`src/rtl/lcd_write_ci.sv`:
```
// Nios II multi-cycle custom instruction: writes one command/character byte to an HD44780-class LCD.
// Define LCD_NIBBLE_MODE_EN for the 4-bit bus variant (two E strobes per byte on lcd_data[7:4]).
`timescale 1ns/1ps
// state | meaning
// IDLE  | waiting for start; byte/RS latched on accept
// SETUP | RS/DATA stable, E low (address setup)
// PULSE | E high
// HOLD  | E low, RS/DATA held
// WAIT  | LCD execution time (long for clear/home)
// DONE  | one-cycle done pulse, result updated
module lcd_write_ci #(
   parameter int unsigned T_SETUP_CYC = 4,
   parameter int unsigned T_EN_CYC    = 25,
   parameter int unsigned T_HOLD_CYC  = 2,
   parameter int unsigned T_CMD_CYC   = 2500,
   parameter int unsigned T_CLR_CYC   = 82000,
   parameter int          CNT_W       = 24
) (
   input  logic        clk,
   input  logic        reset,
   input  logic        clk_en,
   input  logic        start,
   input  logic [31:0] dataa,
   input  logic [31:0] datab,
   output logic [31:0] result,
   output logic        done,
   output logic        lcd_enable,
   output logic        lcd_rs,
   output logic        lcd_rw,
   output logic [7:0]  lcd_data
);

   localparam logic [2:0] S_IDLE  = 3'd0;
   localparam logic [2:0] S_SETUP = 3'd1;
   localparam logic [2:0] S_PULSE = 3'd2;
   localparam logic [2:0] S_HOLD  = 3'd3;
   localparam logic [2:0] S_WAIT  = 3'd4;
   localparam logic [2:0] S_DONE  = 3'd5;

   localparam logic [CNT_W-1:0] SETUP_TC = CNT_W'(T_SETUP_CYC - 1);
   localparam logic [CNT_W-1:0] EN_TC    = CNT_W'(T_EN_CYC - 1);
   localparam logic [CNT_W-1:0] HOLD_TC  = CNT_W'(T_HOLD_CYC - 1);
   localparam logic [CNT_W-1:0] CMD_TC   = CNT_W'(T_CMD_CYC - 1);
   localparam logic [CNT_W-1:0] CLR_TC   = CNT_W'(T_CLR_CYC - 1);

`ifdef LCD_NIBBLE_MODE_EN
   localparam logic NIB_FLAG = 1'b1;
`else
   localparam logic NIB_FLAG = 1'b0;
`endif

   logic [2:0]       state_q, state_d;
   logic [CNT_W-1:0] cnt_q, cnt_d;
   logic [7:0]       byte_q, byte_d;
   logic             rs_q, rs_d;
   logic             long_q, long_d;
   logic [7:0]       data_q, data_d;
   logic             lrs_q, lrs_d;
   logic             e_q, e_d;
   logic             done_q, done_d;
   logic [31:0]      result_q, result_d;
`ifdef LCD_NIBBLE_MODE_EN
   logic             nib_q, nib_d;
`endif

   logic unused_bits;
   assign unused_bits = ^{dataa[31:8], datab[31:1]};

   always_comb begin
      state_d  = state_q;
      cnt_d    = cnt_q + CNT_W'(1);
      byte_d   = byte_q;
      rs_d     = rs_q;
      long_d   = long_q;
      data_d   = data_q;
      lrs_d    = lrs_q;
      e_d      = e_q;
      done_d   = 1'b0;
      result_d = result_q;
`ifdef LCD_NIBBLE_MODE_EN
      nib_d    = nib_q;
`endif
      case (state_q)
         S_IDLE: begin
            cnt_d = '0;
            if (start) begin
               byte_d  = dataa[7:0];
               rs_d    = datab[0];
               lrs_d   = datab[0];
               // Clear Display (01) and Return Home (02/03) need the long execution wait
               long_d  = ~datab[0] & ((dataa[7:1] == 7'b0000001) | (dataa[7:0] == 8'h01));
`ifdef LCD_NIBBLE_MODE_EN
               data_d  = {dataa[7:4], 4'b0000};
               nib_d   = 1'b0;
`else
               data_d  = dataa[7:0];
`endif
               state_d = S_SETUP;
            end
         end
         S_SETUP: begin
            if (cnt_q == SETUP_TC) begin
               state_d = S_PULSE;
               cnt_d   = '0;
               e_d     = 1'b1;
            end
         end
         S_PULSE: begin
            if (cnt_q == EN_TC) begin
               state_d = S_HOLD;
               cnt_d   = '0;
               e_d     = 1'b0;
            end
         end
         S_HOLD: begin
            if (cnt_q == HOLD_TC) begin
               cnt_d   = '0;
               state_d = S_WAIT;
`ifdef LCD_NIBBLE_MODE_EN
               if (!nib_q) begin
                  nib_d   = 1'b1;
                  data_d  = {byte_q[3:0], 4'b0000};
                  state_d = S_SETUP;
               end
`endif
            end
         end
         S_WAIT: begin
            if (cnt_q == (long_q ? CLR_TC : CMD_TC)) begin
               state_d  = S_DONE;
               cnt_d    = '0;
               done_d   = 1'b1;
               result_d = {1'b1, NIB_FLAG, 21'b0, rs_q, byte_q};
            end
         end
         S_DONE: begin
            state_d = S_IDLE;
            cnt_d   = '0;
         end
         default: begin
            state_d = S_IDLE;
            cnt_d   = '0;
            e_d     = 1'b0;
         end
      endcase
   end

   always_ff @(posedge clk or negedge reset) begin
      if (!reset) begin
         state_q  <= S_IDLE;
         cnt_q    <= '0;
         byte_q   <= 8'h00;
         rs_q     <= 1'b0;
         long_q   <= 1'b0;
         data_q   <= 8'h00;
         lrs_q    <= 1'b0;
         e_q      <= 1'b0;
         done_q   <= 1'b0;
         result_q <= 32'h0;
`ifdef LCD_NIBBLE_MODE_EN
         nib_q    <= 1'b0;
`endif
      end else if (clk_en) begin
         state_q  <= state_d;
         cnt_q    <= cnt_d;
         byte_q   <= byte_d;
         rs_q     <= rs_d;
         long_q   <= long_d;
         data_q   <= data_d;
         lrs_q    <= lrs_d;
         e_q      <= e_d;
         done_q   <= done_d;
         result_q <= result_d;
`ifdef LCD_NIBBLE_MODE_EN
         nib_q    <= nib_d;
`endif
      end
   end

   assign result     = result_q;
   assign done       = done_q;
   assign lcd_enable = e_q;
   assign lcd_rs     = lrs_q;
   assign lcd_rw     = 1'b0;
   assign lcd_data   = data_q;

endmodule

```
`config.mk`:
```
export PLATFORM = ihp-sg13g2
export DESIGN_NAME = lcd_write_ci
export DESIGN_NICKNAME = d
export VERILOG_FILES = /design/src/rtl/lcd_write_ci.sv
export SDC_FILE = /design/constraint.sdc
export NUM_CORES = 1
export LEC_CHECK = 0
export BUFFER_PORTS_ARGS = -buffer_cell sg13g2_buf_2
export CORE_ASPECT_RATIO = 0.75
export CORE_MARGIN = 20
export CORE_UTILIZATION = 50
export CTS_CLUSTER_DIAMETER = 200
export DETAILED_ROUTE_END_ITERATION = 16
export PLACE_DENSITY = 0.85
export SLEW_MARGIN = 40
export SYNTH_ARGS = -nofsm -noshare
export SYNTH_HDL_FRONTEND = slang
export SYNTH_SLANG_ARGS = --single-unit
```
`constraint.sdc`:
```
create_clock -name clk -period 1.54 [get_ports clk]
set_input_delay 0.308 -clock clk [delete_from_list [all_inputs] [get_ports clk]]
set_output_delay 0.308 -clock clk [all_outputs]
set_load 0.05 [all_outputs]
```
`ihp-sg13g2_excerpts/config.mk`:
```
# From ihp-sg13g2/config.mk (excerpt)
# A value set with ?= is a default, which the design's own settings replace.
export DONT_USE_CELLS += \
sg13g2_lgcp_1 \
sg13g2_sighold \
sg13g2_slgcp_1 \
sg13g2_dfrbp_2
export MIN_ROUTING_LAYER    ?= Metal2
export MAX_ROUTING_LAYER    ?= Metal5
```
`ihp-sg13g2_excerpts/tech.lef`:
```
# From ihp-sg13g2/lef/sg13g2_tech.lef (excerpt)
LAYER Metal2
  TYPE ROUTING ;
  DIRECTION VERTICAL ;
  PITCH 0.48 ;
  WIDTH 0.20 ;
END Metal2
LAYER Metal3
  TYPE ROUTING ;
  DIRECTION HORIZONTAL ;
  PITCH 0.42 ;
  WIDTH 0.20 ;
END Metal3
LAYER Metal4
  TYPE ROUTING ;
  DIRECTION VERTICAL ;
  PITCH 0.48 ;
  WIDTH 0.20 ;
END Metal4
LAYER Metal5
  TYPE ROUTING ;
  DIRECTION HORIZONTAL ;
  PITCH 0.42 ;
  WIDTH 0.20 ;
END Metal5
# From ihp-sg13g2/lef/sg13g2_stdcell.lef (excerpt)
SITE CoreSite
  CLASS CORE ;
  SIZE 0.48 BY 3.78 ;
END CoreSite
```
`ihp-sg13g2_excerpts/setRC.tcl`:
```
# From ihp-sg13g2/setRC.tcl (excerpt)
# Resistance in kohm and capacitance in pF, per um of wire. Final timing uses extracted values instead.
set_layer_rc -layer Metal2 -resistance 2.53519E-03 -capacitance 1.69121E-04
set_layer_rc -layer Metal3 -resistance 1.54329E-03 -capacitance 1.82832E-04
set_layer_rc -layer Metal4 -resistance 6.31424E-04 -capacitance 1.66454E-04
set_layer_rc -layer Metal5 -resistance 6.84051E-04 -capacitance 8.57431E-05
set_wire_rc -signal -resistance 2.07259E-03 -capacitance 1.73072E-04
set_wire_rc -clock -resistance 2.48603E-03 -capacitance 1.44812E-04
```
`ihp-sg13g2_excerpts/cells.lib`:
```
/* Excerpt of the cell library that the flow read, with its values unchanged. It holds, for a
   selection of cell families, the type with the most instances after synthesis of the first run. It
   also covers part of the worst setup path after layout of the first run. Some of that path's arcs
   have their delay table, with only the index points near the path's slews and loads. Further
   tables are examples, with their first few index points only. Everything else is left out. */
/* ihp-sg13g2/lib/sg13g2_stdcell_typ_1p20V_25C.lib */
library (sg13g2_stdcell_typ_1p20V_25C) {
  delay_model : table_lookup;
  capacitive_load_unit (1,pf);
  leakage_power_unit : "1pW";
  time_unit : "1ns";
  voltage_unit : "1V";
  nom_temperature : 25;
  nom_voltage : 1.2;
  operating_conditions (sg13g2_stdcell_typ_1p20V_25C) {
    process : 1;
    temperature : 25;
    voltage : 1.2;
  }
  lu_table_template (TIMING_DELAY_7x7ds1) {
    variable_1 : input_net_transition;
    variable_2 : total_output_net_capacitance;
  }
  power_lut_template (passive_POWER_7x1ds1) {
    variable_1 : input_transition_time;
  }
  cell (sg13g2_a21oi_1) {
    area : 9.072;
    pin (Y) {
      direction : "output";
      function : "!((A1*A2)+B1)";
      max_capacitance : 0.3;
      timing () {
        related_pin : "A2";
        timing_sense : negative_unate;
        timing_type : combinational;
        cell_rise (TIMING_DELAY_7x7ds1) {
          index_1 ("0.0186, 0.0966");
          index_2 ("0.001, 0.0234");
          values ( \
            "0.0549455, 0.186451", \
            "0.0831245, 0.219637" \
          );
        }
      }
    }
    pin (A1) {
      direction : "input";
      capacitance : 0.00301392;
    }
    pin (A2) {
      direction : "input";
      capacitance : 0.00304949;
    }
    pin (B1) {
      direction : "input";
      capacitance : 0.00287829;
    }
  }
  cell (sg13g2_buf_1) {
    area : 7.2576;
    cell_leakage_power : 110.317;
    pin (X) {
      direction : "output";
      function : "A";
      max_capacitance : 0.3;
    }
    pin (A) {
      direction : "input";
      capacitance : 0.00226339;
    }
  }
  cell (sg13g2_dfrbpq_1) {
    area : 48.9888;
    cell_leakage_power : 510.516;
    pin (Q) {
      direction : "output";
      function : "IQ";
      max_capacitance : 0.3;
      timing () {
        related_pin : "CLK";
        timing_sense : non_unate;
        timing_type : rising_edge;
        cell_rise (TIMING_DELAY_7x7ds1) {
          index_1 ("0.0186, 0.0966");
          index_2 ("0.0234, 0.039");
          values ( \
            "0.221556, 0.264872", \
            "0.259702, 0.303134" \
          );
        }
      }
    }
    pin (CLK) {
      direction : "input";
      capacitance : 0.00276968;
      internal_power () {
        rise_power (passive_POWER_7x1ds1) {
          index_1 ("0.0186, 0.0966");
          values ( \
            "0.0110468, 0.0106605" \
          );
        }
      }
    }
    pin (D) {
      direction : "input";
      capacitance : 0.00141962;
    }
    pin (RESET_B) {
      direction : "input";
      capacitance : 0.00508666;
    }
    ff (IQ,IQN) {
      clear : "RESET_B'";
      clocked_on : "CLK";
      next_state : "D";
    }
  }
  cell (sg13g2_mux2_1) {
    area : 18.144;
    cell_leakage_power : 246.339;
    pin (X) {
      direction : "output";
      function : "(!S*A0)+(S*A1)";
      max_capacitance : 0.3;
    }
    pin (A0) {
      direction : "input";
      capacitance : 0.00278055;
    }
    pin (A1) {
      direction : "input";
      capacitance : 0.00288461;
    }
    pin (S) {
      direction : "input";
      capacitance : 0.00505031;
    }
  }
  cell (sg13g2_nand4_1) {
    area : 10.8864;
    pin (Y) {
      direction : "output";
      function : "!(A*B*C*D)";
      max_capacitance : 0.3;
      timing () {
        related_pin : "C";
        timing_sense : negative_unate;
        timing_type : combinational;
        cell_fall (TIMING_DELAY_7x7ds1) {
          index_1 ("0.0186, 0.0966, 0.174");
          index_2 ("0.0234, 0.039, 0.0648");
          values ( \
            "0.257114, 0.379621, 0.581898", \
            "0.287102, 0.410026, 0.612881", \
            "0.31317, 0.436788, 0.639716" \
          );
        }
      }
    }
    pin (A) {
      direction : "input";
      capacitance : 0.00287103;
    }
    pin (B) {
      direction : "input";
      capacitance : 0.00301034;
    }
    pin (C) {
      direction : "input";
      capacitance : 0.00302907;
    }
    pin (D) {
      direction : "input";
      capacitance : 0.00299934;
    }
  }
  cell (sg13g2_nor2_1) {
    area : 7.2576;
    cell_leakage_power : 82.9235;
    pin (Y) {
      direction : "output";
      function : "!(A+B)";
      max_capacitance : 0.3;
    }
    pin (A) {
      direction : "input";
      capacitance : 0.00304068;
    }
    pin (B) {
      direction : "input";
      capacitance : 0.00291906;
    }
  }
  cell (sg13g2_or4_1) {
    area : 14.5152;
    pin (X) {
      direction : "output";
      function : "(A+B+C+D)";
      max_capacitance : 0.3;
      timing () {
        related_pin : "B";
        timing_sense : positive_unate;
        timing_type : combinational;
        cell_fall (TIMING_DELAY_7x7ds1) {
          index_1 ("0.174, 0.3294");
          index_2 ("0.001, 0.0234, 0.039");
          values ( \
            "0.227657, 0.315357, 0.35701", \
            "0.258387, 0.349032, 0.391333" \
          );
        }
      }
    }
    pin (A) {
      direction : "input";
      capacitance : 0.00258785;
    }
    pin (B) {
      direction : "input";
      capacitance : 0.00249715;
    }
    pin (C) {
      direction : "input";
      capacitance : 0.00246439;
    }
    pin (D) {
      direction : "input";
      capacitance : 0.00238229;
    }
  }
}
```
======== Yosys cells after proc, flatten, opt, wreduce, memory -nomap -nowiden ========
Cells that the tools add are included.
cells by class
  $add $sub $neg .......................... 1
  $mul .................................... 0
  div/mod/pow operators ................... 0
  order comparisons ....................... 0
  equal/unequal tests ..................... 16
  shift operators ......................... 0
  muxes and demuxes ....................... 17
  bitwise operators ....................... 4
  reductions and logical operators ........ 6
operators by type and width
  cell                                                                    count
  24-bit two-way mux                                                      4
  24-bit case mux with 4 select lines                                     1
  24-bit by 1-bit adder with 24-bit output, second input constant         1
  24-bit by 1-bit equality test with 1-bit output, second input constant  1
  24-bit by 17-bit equality test with 1-bit output                        1
  24-bit by 2-bit equality test with 1-bit output, second input constant  1
  24-bit by 5-bit equality test with 1-bit output, second input constant  1
  17-bit two-way mux                                                      1
  3-bit two-way mux                                                       5
  3-bit case mux with 5 select lines                                      1
  2-bit != test, second input constant                                    5
  8-bit by 1-bit equality test with 1-bit output, second input constant   1
  7-bit by 1-bit equality test with 1-bit output, second input constant   1
  3-bit by 2-bit equality test with 1-bit output, second input constant   2
  3-bit equality test, second input constant                              2
  3-bit AND reduction                                                     2
  6-bit AND reduction                                                     1
  1-bit two-way mux                                                       4
  4-bit AND reduction                                                     1
  4-bit OR reduction                                                      1
  3-bit by 1-bit equality test with 1-bit output, second input constant   1
  3-bit logical NOT                                                       1
  1-bit case mux with 3 select lines                                      1
  1-bit NOT                                                               2
  other kinds (2)                                                         2
storage, ports and cells
  flip-flop bits (word level) ............. 49
  bits in latches ......................... 0
  bits in writable memories ............... 0
  memory bits (read-only) ................. 0
  input bits .............................. 68
  output and inout bits ................... 44
  memories ................................ 0

======== Logic depth before layout (Yosys ltp) ========
Gate-level depths: netlist of the first run.
  depth after elaboration ................. 4
  gate-level depth with buffers ........... 8
  depth with buffers taken out ............ 5

======== Worst setup path after synthesis of the first run ========
OpenSTA, ideal clock, no wires.
  kind .................................... register to register
  from .................................... register cnt_q[9]
  to ...................................... register cnt_q[23]
  arrival ................................. 1.130 ns
  required time ........................... 1.416 ns
  path slack .............................. 0.286 ns
  stages on the path, launching flop included .. 6
  cells stage by stage .................... dfrbpq_1 -> and4_1 -> nand4_1 -> or4_1 -> or3_1 -> a21oi_1
on the way
  longest elaborated chain between the ends .. 3
ends and longest elaborated chain
  item                                                              RTL line  source
  start: declaration                                                53        logic [CNT_W-1:0] cnt_q, cnt_d;
  start signal: assignment                                          165       cnt_q <= cnt_d;
  24-bit by 1-bit adder with 24-bit output (tied with other cells)  71        cnt_d = cnt_q + CNT_W'(1);
  24-bit two-way mux, on equally long branches                      n/a
  24-bit case mux with 4 select lines (*)                           83        case (state_q)
Every way passes the cells marked *; elsewhere a longest branch is shown, timed or not.
A chain may end at the register's enable or synchronous reset.

======== Final worst setup path of the first run ========
Ends and elaborated chain as after synthesis.

======== Use of the excerpt's cells after synthesis of the first run ========
cells by type
  library cell      count  area (um2)
  dfrbpq_1          49     2400.5
  buf_1             29     210.5
  nor2_1            24     174.2
  mux2_1            21     381.0
  a21oi_1           16     145.2
  nand4_1           10     108.9
  or4_1             6      87.1
  other types (23)  133    1375.1
  all cells         288    4882.4

======== Slew, load and delay along the final worst setup path of the first run ========
Extracted parasitics: loads include the wires, and delays are computed at the effective capacitance, not at the whole load.
start of the path
  kind .................................... register to register
  launch clock arrival .................... 0.2295 ns
arc by arc
  library cell  timing arc  edge in and out  wire delay to the input (ns)  slew at the input (ns)  output load (pF)  arc delay (ns)  arrival at the output (ns)
  dfrbpq_1      CLK -> Q    rise -> rise     0.0000                        0.0514                  0.0277            0.2495          0.4789
  and4_1        D -> X      rise -> rise     0.0001                        0.1180                  0.0152            0.2263          0.7052
  nand4_1       C -> Y      rise -> fall     0.0002                        0.0847                  0.0254            0.2977          1.0031
  or4_1         B -> X      fall -> fall     0.0005                        0.2998                  0.0163            0.3139          1.3176
  or3_1         B -> X      fall -> fall     0.0004                        0.0888                  0.0045            0.1653          1.4832
  a21oi_1       A2 -> Y     fall -> rise     0.0000                        0.0382                  0.0023            0.0695          1.5528
at the end point
  arrival ................................. 1.5528 ns
  required time ........................... 1.6426 ns
  path slack .............................. 0.0899 ns

==> flow_summary_export.csv, run 1 <==
group,metric,value,unit
routing,wl_metal3,4.16,mm
die,start_util,54.1,%
pwr,peakVddDrop,6250,uV
clock_tree,htree_levels,3,
timing,worst_slew_pin_slew,0.322,ns
layout,final_area,5450,um^2
routing,dr.pass1.iters,4,
global_routing,antenna_found_initial,0,
clock_tree,cts_buffer_depth,2,
worst_setup_path,crit_type,"flip-flop to flip-flop",
clock_tree,ctsHoldBuffers,0,
die,die_area,19400,um^2
routing,ant_nets,0,
routing,drtIter0Drc,111,
worst_setup_path,timing.rr.start,"cnt_q[9]$_DFFE_PN0P_",
routing,avgRoutedWirePerCell,26.5,um
routing,postRouteWirelength,9.32,mm
pwr,power,0.00366,W
synth,ys_seq_area_share,49.2,%
synth,syn_inst,288,
worst_setup_path,critPathRequiredTime,1.64,ns
run,cap_violations,0,
timing,setup_tns,0,ns
timing,slew_violations,0,
layout,area_delta_synth_final,11.5,%
pwr,p_int,0.00257,W
synth,synthSimpleGateAreaFrac,23.4,%
placed_design,postPlaceCellArea,5280,um^2
timing,clock-skew-final,0.00548,ns
pwr,p_leak,248,nW
hold_path,holdCritPathClass,"input port to flip-flop",
placed_design,io_buffers,33,
clock_tree,clk_latency,0.23,ns
layout,fillers,479,
global_routing,grt_pass1_vias,2341,
synth,synthTopCellsByCount,"dfrbpq_1, buf_1, nor2_1",
synth,synth_ff_type,"dfrbpq_1",
pwr,switching_share,29.7,%
global_routing,grt_overflow,0,
placed_design,numPlacedInstances,336,
global_routing,grt_pass1_wl,14.5,mm
clock_tree,path_clk_slew,0.05,ns
layout,layoutNonFillerInstCount,352,
layout,nets,415,
timing,max_slew_margin,87.2,%
synth,synth_compound_area_share,7.87,%
routing,dr_total_vias,2197,
placed_design,gp_congestion,0.552,
die,core_area,9030,um^2
layout,antenna_cells,0,
synth,synth-seq-cells,49,
timing,hold_violations,0,
timing,post-route-period-util,94.2,%
synth,synth_xor_area_share,4.76,%
worst_setup_path,start_kind,"flip-flop",
synth,netlist_area,4880,um^2
clock_tree,cts_made_buffers,9,
die,die_y,126,um
pwr,seq_power_share,58.6,%
worst_setup_path,endpoint_kind,"flip-flop",
die,row_count,21,
clock_tree,tritoncts,"built",
hold_path,hp-start,"dataa[1]",
pwr,netSwitchingPower,0.00109,W
routing,viasPerCell,6.24,
pwr,powerDensity,672,nW/um^2
global_routing,track_usage,6.57,%
outcome,outcome,"completed",
timing,rsz0062_at_grt,"no",
routing,drcViolationCount,0,
timing,min_period,1.45,ns
synth,ys.warnings.count,1,
die,taps,0,
synth,synth.top_cell.area_share,49.2,%
die,die_w,154,um
routing,wl_metal2,4.87,mm
routing,wl_metal4,286,um
global_routing,grt_max_degree,9,
synth,synth_cell_type_count,30,
pwr,pwr-share-comb,27.3,%
synth,synthMuxAreaShare,7.80,%
timing,fmax,0.690,GHz
die,num_io_pins,112,
synth,synth_comb_area_leader,"simple AND/OR/NAND/NOR gates",
clock_tree,cts-resized-gates,0,
placed_design,post-dp-hpwl,7.56,mm
worst_setup_path,crit_start,"cnt_q[9]$_DFFE_PN0P_",
pwr,clkPwrFrac,14.0,%
placed_design,place_ws,0.143,ns
worst_setup_path,cp_max_fo,5,
clock_tree,cts-root-buf,"buf_4",
synth,synthTopCellsByArea,"dfrbpq_1, mux2_1, buf_1",
layout,drive_gt1_share,13.6,%
synth,synth.avg_cell_area,17.0,um^2
timing,drv_fanout,0,
clock_tree,cts_num_sinks,49,
synth,yosys.area.top_type,"dfrbpq_1",
worst_setup_path,arrival,1.55,ns
clock_tree,cts_setup_buffers,0,
synth,post-synth-top-count-cell,"dfrbpq_1",
timing,fin_ws,0.0899,ns
timing,setup_viol,0,
[area by class of cell]
class | instances | area [um^2] | area share, %
clock buffer | 9 | 131 | 2.40
tie | 23 | 167 | 3.07
multi-input combinational | 192 | 2140 | 39.4
clock inverter | 7 | 38.1 | 0.700
sequential | 49 | 2400 | 44.1
timing repair buffer | 60 | 501 | 9.20
inverter | 12 | 65.3 | 1.20
[sequential cells by signal, summed over array words and instances, names as in the netlist]
signal	count
done	1
lcd_data	8
state_q	3
lcd_rs	1
result	10
long_q	1
lcd_enable	1
cnt_q	24
[cell usage in the layout (no fill, tap or decap), types with 10 or more instances in the layout]
master	instances
dfrbpq_1	49
buf_2	36
nor2_1	24
buf_1	24
tielo	23
mux2_1	21
inv_1	19
a21oi_1	16
nand2_1	15
xnor2_1	13
o21ai_1	13
nand3_1	11
nand4_1	10
[cell families (layout without fill, tap and decap cells)]
| group | count (synthesis) | after routing |
|---|---|---|
| muxes | 21 | 21 |
| AOI/OAI and AO/OA | 39 | 39 |
| DFF | 49 | 49 |
| other | 1 | 23 |
| xor gates and xnor gates | 16 | 16 |
| and+or+nand+nor | 116 | 116 |
| buffers and inverters | 46 | 88 |
[final timing paths]
path	end	slack, ns	cells after the start
setup / recovery	cnt_q[23]$_DFFE_PN0P_	0.09	5
setup reg to reg	cnt_q[23]$_DFFE_PN0P_	0.09	5
max in group asynchronous	result[7]$_DFFE_PN0P_	0.82	3
hold reg to reg	result[31]$_DFFE_PN0P_	0.30	1
min in group asynchronous	cnt_q[10]$_DFFE_PN0P_	0.41	2
hold / removal	lcd_data[1]$_DFFE_PN0P_	0.27	2
[metal layers]
| metal | vias up | global-route usage [%] | part of all wire [%] |
|---|---|---|---|
| Metal1 | 1136 | - | - |
| Metal2 | 1009 | 15.8 | 52 |
| Metal3 | 52 | 10.9 | 45 |
| Metal4 | 0 | 0.215 | 3.1 |
| Metal5 | - | 0 | 0 |
[critical path, cell delays in order, from the launching register on]
cell	delay (ns)
dfrbpq_1	0.25
and4_1	0.23
nand4_1	0.30
or4_1	0.31
or3_1	0.17
a21oi_1	0.07
[through the flow]
| step | utilization [%] | hold slack [ns] |
|---|---|---|
| floorplan | - | 0.298 |
| global placement | 58.4 | 0.271 |
| CTS | 60.3 | 0.262 |
| global route | 60.3 | 0.258 |
| detailed placement | 58.4 | 0.287 |
| finish | 60.3 | 0.274 |
[power groups by stage]
stage	Combinational, W	Sequential (W)	Clock (W)
floorplan	0.000556	0.00231	0
global placement	0.000960	0.00216	0
detailed placement	0.000989	0.00217	0
CTS	0.000991	0.00215	0.000529
global route	0.00108	0.00216	0.000563
finish	0.00100	0.00215	0.000514
(Power assumes the default switching activity.)
==> inputs of run 2 (changes only) <==
--- a/config.mk
+++ b/config.mk
@@ -12,6 +12,7 @@
 export CTS_CLUSTER_DIAMETER = 200
 export DETAILED_ROUTE_END_ITERATION = 16
 export PLACE_DENSITY = 0.85
+export RECOVER_POWER = 100
 export SLEW_MARGIN = 40
 export SYNTH_ARGS = -nofsm -noshare
 export SYNTH_HDL_FRONTEND = slang
==> run 2 against run 1 <==
Against the previous run:
- non-clock buffer count unchanged
- critical path depth unchanged
- setup slack improved by 0.0029 ns
- global-route usage unchanged
- count of clock-buffer cells in the layout unchanged
- die area unchanged
- maximum frequency increased by 0.20%
- combinational power about the same
- largest power group unchanged
- register-to-register slack about the same
- sequential share of layout area increased by 0.36 points
==> flow_summary_export.csv, run 2 (same netlist as run 1, synthesis figures left out) <==
group,metric,value,unit
global_routing,grt_max_degree,9,
placed_design,io_buffers,33,
timing,fin_hold_ws,0.277,ns
clock_tree,htree_levels,3,
routing,drcViolationCount,0,
timing,setup_viol,0,
die,die_y,126,um
layout,fillers,490,
worst_setup_path,reg2reg_slack,0.09,ns
worst_setup_path,timing.rr.start,"cnt_q[9]$_DFFE_PN0P_",
global_routing,antenna_found_initial,0,
global_routing,metal3_usage,10.9,%
worst_setup_path,critPathRequiredTime,1.64,ns
global_routing,track_usage,6.57,%
die,num_io_pins,112,
routing,dr.pass1.iters,4,
layout,multi_input_comb_area,2140,um^2
timing,setup_tns,0,ns
global_routing,metal2_usage,15.8,%
run,cap_violations,0,
pwr,power,0.00363,W
clock_tree,ctsHoldBuffers,0,
layout,nets,415,
worst_setup_path,crit_type,"flip-flop to flip-flop",
clock_tree,cts_setup_buffers,0,
outcome,outcome,"completed",
routing,viasPerCell,6.19,
layout,drive_gt1_share,6.82,%
global_routing,grt_pass1_vias,2341,
global_routing,grt_util_metal4,0.215,%
die,taps,0,
routing,postRouteWirelength,9.23,mm
placed_design,post-dp-hpwl,7.56,mm
layout,area_delta_synth_final,10.6,%
timing,rsz0062_at_grt,"no",
hold_path,hold_end,"lcd_data[1]$_DFFE_PN0P_",
worst_setup_path,ff2ff_path_depth,5,
timing,fmax,0.691,GHz
pwr,powerDensity,672,nW/um^2
layout,antenna_cells,0,
die,row_count,21,
hold_path,holdCritPathClass,"input port to flip-flop",
timing,post-route-period-util,94.0,%
layout,final_common_cell,"dfrbpq_1",
worst_setup_path,cp_max_fo,5,
clock_tree,tritoncts,"built",
timing,worst_slew_pin_slew,0.326,ns
timing,clock-skew-final,0.00672,ns
die,die_w,154,um
timing,max_slew_margin,87.0,%
layout,most-common-layout-cells,"dfrbpq_1, buf_1, nor2_1, tielo, mux2_1",
timing,min_period,1.45,ns
die,start_util,54.1,%
die,die_area,19400,um^2
worst_setup_path,arrival,1.55,ns
timing,hold_violations,0,
routing,ant_nets,0,
clock_tree,path_clk_slew,0.05,ns
hold_path,hp-start,"dataa[1]",
timing,drv_fanout,0,
global_routing,grt_overflow,0,
clock_tree,cts-resized-gates,0,
routing,avgRoutedWirePerCell,26.2,um
routing,drtIter0Drc,107,
layout,regMostFlops,"cnt_q",
timing,slew_violations,0,
layout,largest_reg_flops,24,
worst_setup_path,endpoint_kind,"flip-flop",
pwr,peakVddDrop,6180,uV
pwr,p_leak,247,nW
worst_setup_path,start_kind,"flip-flop",
global_routing,top_usage_layer,"Metal2",
global_routing,grt_pass1_wl,14.5,mm
routing,dr_total_vias,2179,
clock_tree,cts_buffer_depth,2,
clock_tree,clk_latency,0.23,ns
layout,final_core_util,59.8,%
layout,register_area,2400,um^2
clock_tree,cts_made_buffers,9,
die,core_area,9030,um^2
clock_tree,cts-root-buf,"buf_4",
worst_setup_path,r2r-end,"cnt_q[23]$_DFFE_PN0P_",
placed_design,gp_congestion,0.552,
clock_tree,cts_num_sinks,49,
hold_path,whs_path_depth,2,
run 2: cell count changes in the layout (fill, tap and decap cells not counted):
cell	delta
buf_1	+24
buf_2	-24
run 2: power by group:
part	internal, W	total, W	switching, W
sequential	0.00201	0.00215	0.000138
combinational	0.000307	0.000970	0.000663
clock	0.000229	0.000514	0.000284
run 2: metrics by stage:
step | setup slack, ns | instances | area (um^2)
after floorplan | 0.286 | 310 | 5040
after global placement | 0.177 | 336 | 5280
after detailed placement | 0.143 | 336 | 5280
after CTS | 0.114 | 352 | 5450
after global routing | 0.00164 | 352 | 5400
final | 0.0928 | 352 | 5400
run 2: layout make-up:
class | instances | share of cell area, %
multi-input combinational | 192 | 39.7
inverter | 12 | 1.21
timing repair buffer | 60 | 8.46
sequential | 49 | 44.4
tie | 23 | 3.09
clock buffer | 9 | 2.42
clock inverter | 7 | 0.705
run 2: worst max-delay path by stage:
stage                     startpoint                    end  slack [ns]  cells past startpoint
6_report        cnt_q[9]$_DFFE_PN0P_  cnt_q[23]$_DFFE_PN0P_        0.09                      5
5_1_grt         cnt_q[9]$_DFFE_PN0P_  cnt_q[23]$_DFFE_PN0P_       0.002                      5
4_1_cts         cnt_q[9]$_DFFE_PN0P_  cnt_q[23]$_DFFE_PN0P_        0.11                      5
3_5_place_dp   cnt_q[10]$_DFFE_PN0P_  result[4]$_DFFE_PN0P_        0.14                      6
3_3_place_gp   cnt_q[22]$_DFFE_PN0P_   cnt_q[4]$_DFFE_PN0P_        0.18                      5
2_1_floorplan   cnt_q[9]$_DFFE_PN0P_  cnt_q[23]$_DFFE_PN0P_        0.29                      5
run 2: routing by layer:
layer | routed length, um | up-vias
Metal5 | 0 | -
Metal4 | 315 | 0
Metal3 | 4140 | 54
Metal2 | 4780 | 988
Metal1 | - | 1137
run 2: worst max-delay path, stage by stage, from the launching register on:
cell      delay, ns
dfrbpq_1       0.25
and4_1         0.22
nand4_1        0.29
or4_1          0.31
or3_1          0.17
a21oi_1        0.07
==> inputs of run 3 (changes only) <==
==> constraint.sdc (replaced) <==
create_clock -name clk -period 1.54 [get_ports clk]
set_input_delay 0.077 -clock clk [delete_from_list [all_inputs] [get_ports clk]]
set_output_delay 0.077 -clock clk [all_outputs]
set_load 0.05 [all_outputs]
==> run 3 against run 2 <==
Against the previous run:
- maximum frequency increased by 0.68%
- count of clock-buffer cells in the layout unchanged
- first-iteration DRC count increased by 39%
- critical path type unchanged
- hold slack got worse by 0.24 ns
- setup slack improved by 0.0098 ns
- flip-flop and latch count unchanged
- register-to-register slack about the same
- largest power group unchanged
- cell count decreased by 0.28%
==> flow_summary_export.csv, run 3 (same netlist as run 1, synthesis figures left out) <==
group,metric,value,unit
outcome,outcome,"completed",
clock_tree,ctsHoldBuffers,0,
clock_tree,cts-resized-gates,0,
layout,largest_reg_flops,24,
worst_setup_path,critPathTopFamily,"simple AND/OR/NAND/NOR gates",
timing,setup_viol,0,
routing,dr_total_vias,2219,
pwr,clkPwrFrac,14.2,%
pwr,powerDensity,674,nW/um^2
global_routing,grt_pass1_wl,15.0,mm
layout,final_common_cell,"dfrbpq_1",
clock_tree,htree_levels,3,
placed_design,io_buffers,33,
placed_design,gp_congestion,0.549,
pwr,peakVddDrop,5570,uV
timing,min_period,1.44,ns
die,taps,0,
die,num_io_pins,112,
routing,ant_nets,0,
global_routing,metal3_usage,11.2,%
placed_design,numPlacedInstances,335,
clock_tree,cts_setup_buffers,0,
worst_setup_path,critPathBufInv,1,
pwr,p_int,0.00254,W
timing,fin_hold_ws,0.0389,ns
die,die_w,154,um
die,die_y,126,um
timing,fmax,0.696,GHz
hold_path,hp-start,"dataa[6]",
pwr,p_leak,251,nW
pwr,switching_share,30.0,%
layout,fillers,472,
layout,nets,414,
worst_setup_path,critPathRequiredTime,1.65,ns
worst_setup_path,arrival,1.55,ns
clock_tree,cts_num_sinks,49,
worst_setup_path,crit_type,"flip-flop to flip-flop",
worst_setup_path,endpoint_kind,"flip-flop",
timing,worst_slew_pin_slew,0.345,ns
die,core_area,9030,um^2
worst_setup_path,timing.critical_path.depth,6,
timing,slew_violations,0,
routing,avgRoutedWirePerCell,27.4,um
timing,hold_violations,0,
global_routing,grt_max_degree,9,
routing,postRouteWirelength,9.63,mm
layout,layoutNonFillerInstCount,351,
routing,drcViolationCount,0,
hold_path,whs_path_depth,2,
global_routing,grt_util_metal4,0,%
pwr,seq_power_share,59.0,%
layout,final_core_util,59.7,%
worst_setup_path,crit_start,"cnt_q[10]$_DFFE_PN0P_",
clock_tree,tritoncts,"built",
pwr,netSwitchingPower,0.00109,W
die,row_count,21,
timing,max_slew_margin,86.2,%
run,cap_violations,0,
clock_tree,cts-root-buf,"buf_4",
die,die_area,19400,um^2
clock_tree,cts_made_buffers,9,
worst_setup_path,slowest_delay,0.23,ns
global_routing,metal2_usage,17.4,%
layout,most-common-layout-cells,"dfrbpq_1, buf_1, nor2_1, tielo, mux2_1",
placed_design,post-dp-hpwl,7.84,mm
timing,drv_fanout,0,
global_routing,track_usage,6.98,%
global_routing,antenna_found_initial,0,
pwr,pwr-share-comb,26.9,%
worst_setup_path,reg2reg_slack,0.10,ns
global_routing,top_usage_layer,"Metal2",
layout,regMostFlops,"cnt_q",
die,start_util,54.1,%
worst_setup_path,timing.rr.start,"cnt_q[10]$_DFFE_PN0P_",
worst_setup_path,ff2ff_path_depth,6,
worst_setup_path,crit_chain,"nor3_2 -> and4_1 -> nand4_1 -> or4_1 -> buf_2 -> mux2_1",
worst_setup_path,cp_slowest_cell,"dfrbpq_1",
timing,rsz0062_at_grt,"no",
timing,clock-skew-final,0.0108,ns
layout,antenna_cells,0,
hold_path,hold_end,"lcd_data[6]$_DFFE_PN0P_",
routing,drtIter0Drc,149,
timing,post-route-period-util,93.3,%
layout,area_delta_synth_final,10.5,%
worst_setup_path,cp_max_fo,8,
layout,drive_gt1_share,6.84,%
worst_setup_path,start_kind,"flip-flop",
global_routing,grt_overflow,0,
worst_setup_path,r2r-end,"result[4]$_DFFE_PN0P_",
clock_tree,cts_buffer_depth,2,
timing,setup_tns,0,ns
routing,dr.pass1.iters,4,
routing,viasPerCell,6.32,
clock_tree,clk_latency,0.24,ns
hold_path,holdCritPathClass,"input port to flip-flop",
global_routing,grt_pass1_vias,2334,
clock_tree,path_clk_slew,0.05,ns
==> run 3: cell types whose count changed in the layout (fill, tap and decap cells not counted), sizes merged <==
| cell | previous run | this run |
|---|---|---|
| buf | 69 | 68 |
==> run 3: worst max path at each step <==
stage	to	slack [ns]
final	result[4]$_DFFE_PN0P_	0.10
after global placement	cnt_q[4]$_DFFE_PN0P_	0.20
after floorplan	cnt_q[23]$_DFFE_PN0P_	0.29
after CTS	result[4]$_DFFE_PN0P_	0.12
after global routing	cnt_q[4]$_DFFE_PN0P_	0.02
after detailed placement	result[4]$_DFFE_PN0P_	0.14
==> run 3: metal layers <==
layer / up-vias / wire (um)
Metal5: - / 24
Metal4: 4 / 248
Metal3: 60 / 4140
Metal2: 1019 / 5220
Metal1: 1136 / -
==> run 3: area by class of cell <==
cell class | count | area, um^2 | share of cell area [%]
clock buffers | 9 | 131 | 2.42
repair buffers | 59 | 450 | 8.34
inverters | 12 | 65.3 | 1.21
multi-input cells | 192 | 2140 | 39.7
clock inverters | 7 | 38.1 | 0.706
flip-flops and latches | 49 | 2400 | 44.5
tie cells | 23 | 167 | 3.09
==> run 3: power by group through the flow <==
stage / clock [W] / combinational, W / sequential, W
2_1_floorplan: 0 / 0.000556 / 0.00231
3_3_place_gp: 0 / 0.000968 / 0.00215
3_5_place_dp: 0 / 0.000991 / 0.00217
4_1_cts: 0.000527 / 0.000996 / 0.00214
5_1_grt: 0.000575 / 0.00106 / 0.00216
6_report: 0.000516 / 0.000976 / 0.00214
==> run 3: stage by stage <==
| step | area [um^2] | setup slack (ns) | power [W] |
|---|---|---|---|
| final | 5390 | 0.103 | 0.00363 |
| after global routing | 5390 | 0.0180 | 0.00379 |
| after CTS | 5430 | 0.120 | 0.00367 |
| after detailed placement | 5270 | 0.139 | 0.00316 |
| after global placement | 5270 | 0.196 | 0.00312 |
| after floorplan | 5040 | 0.286 | 0.00287 |
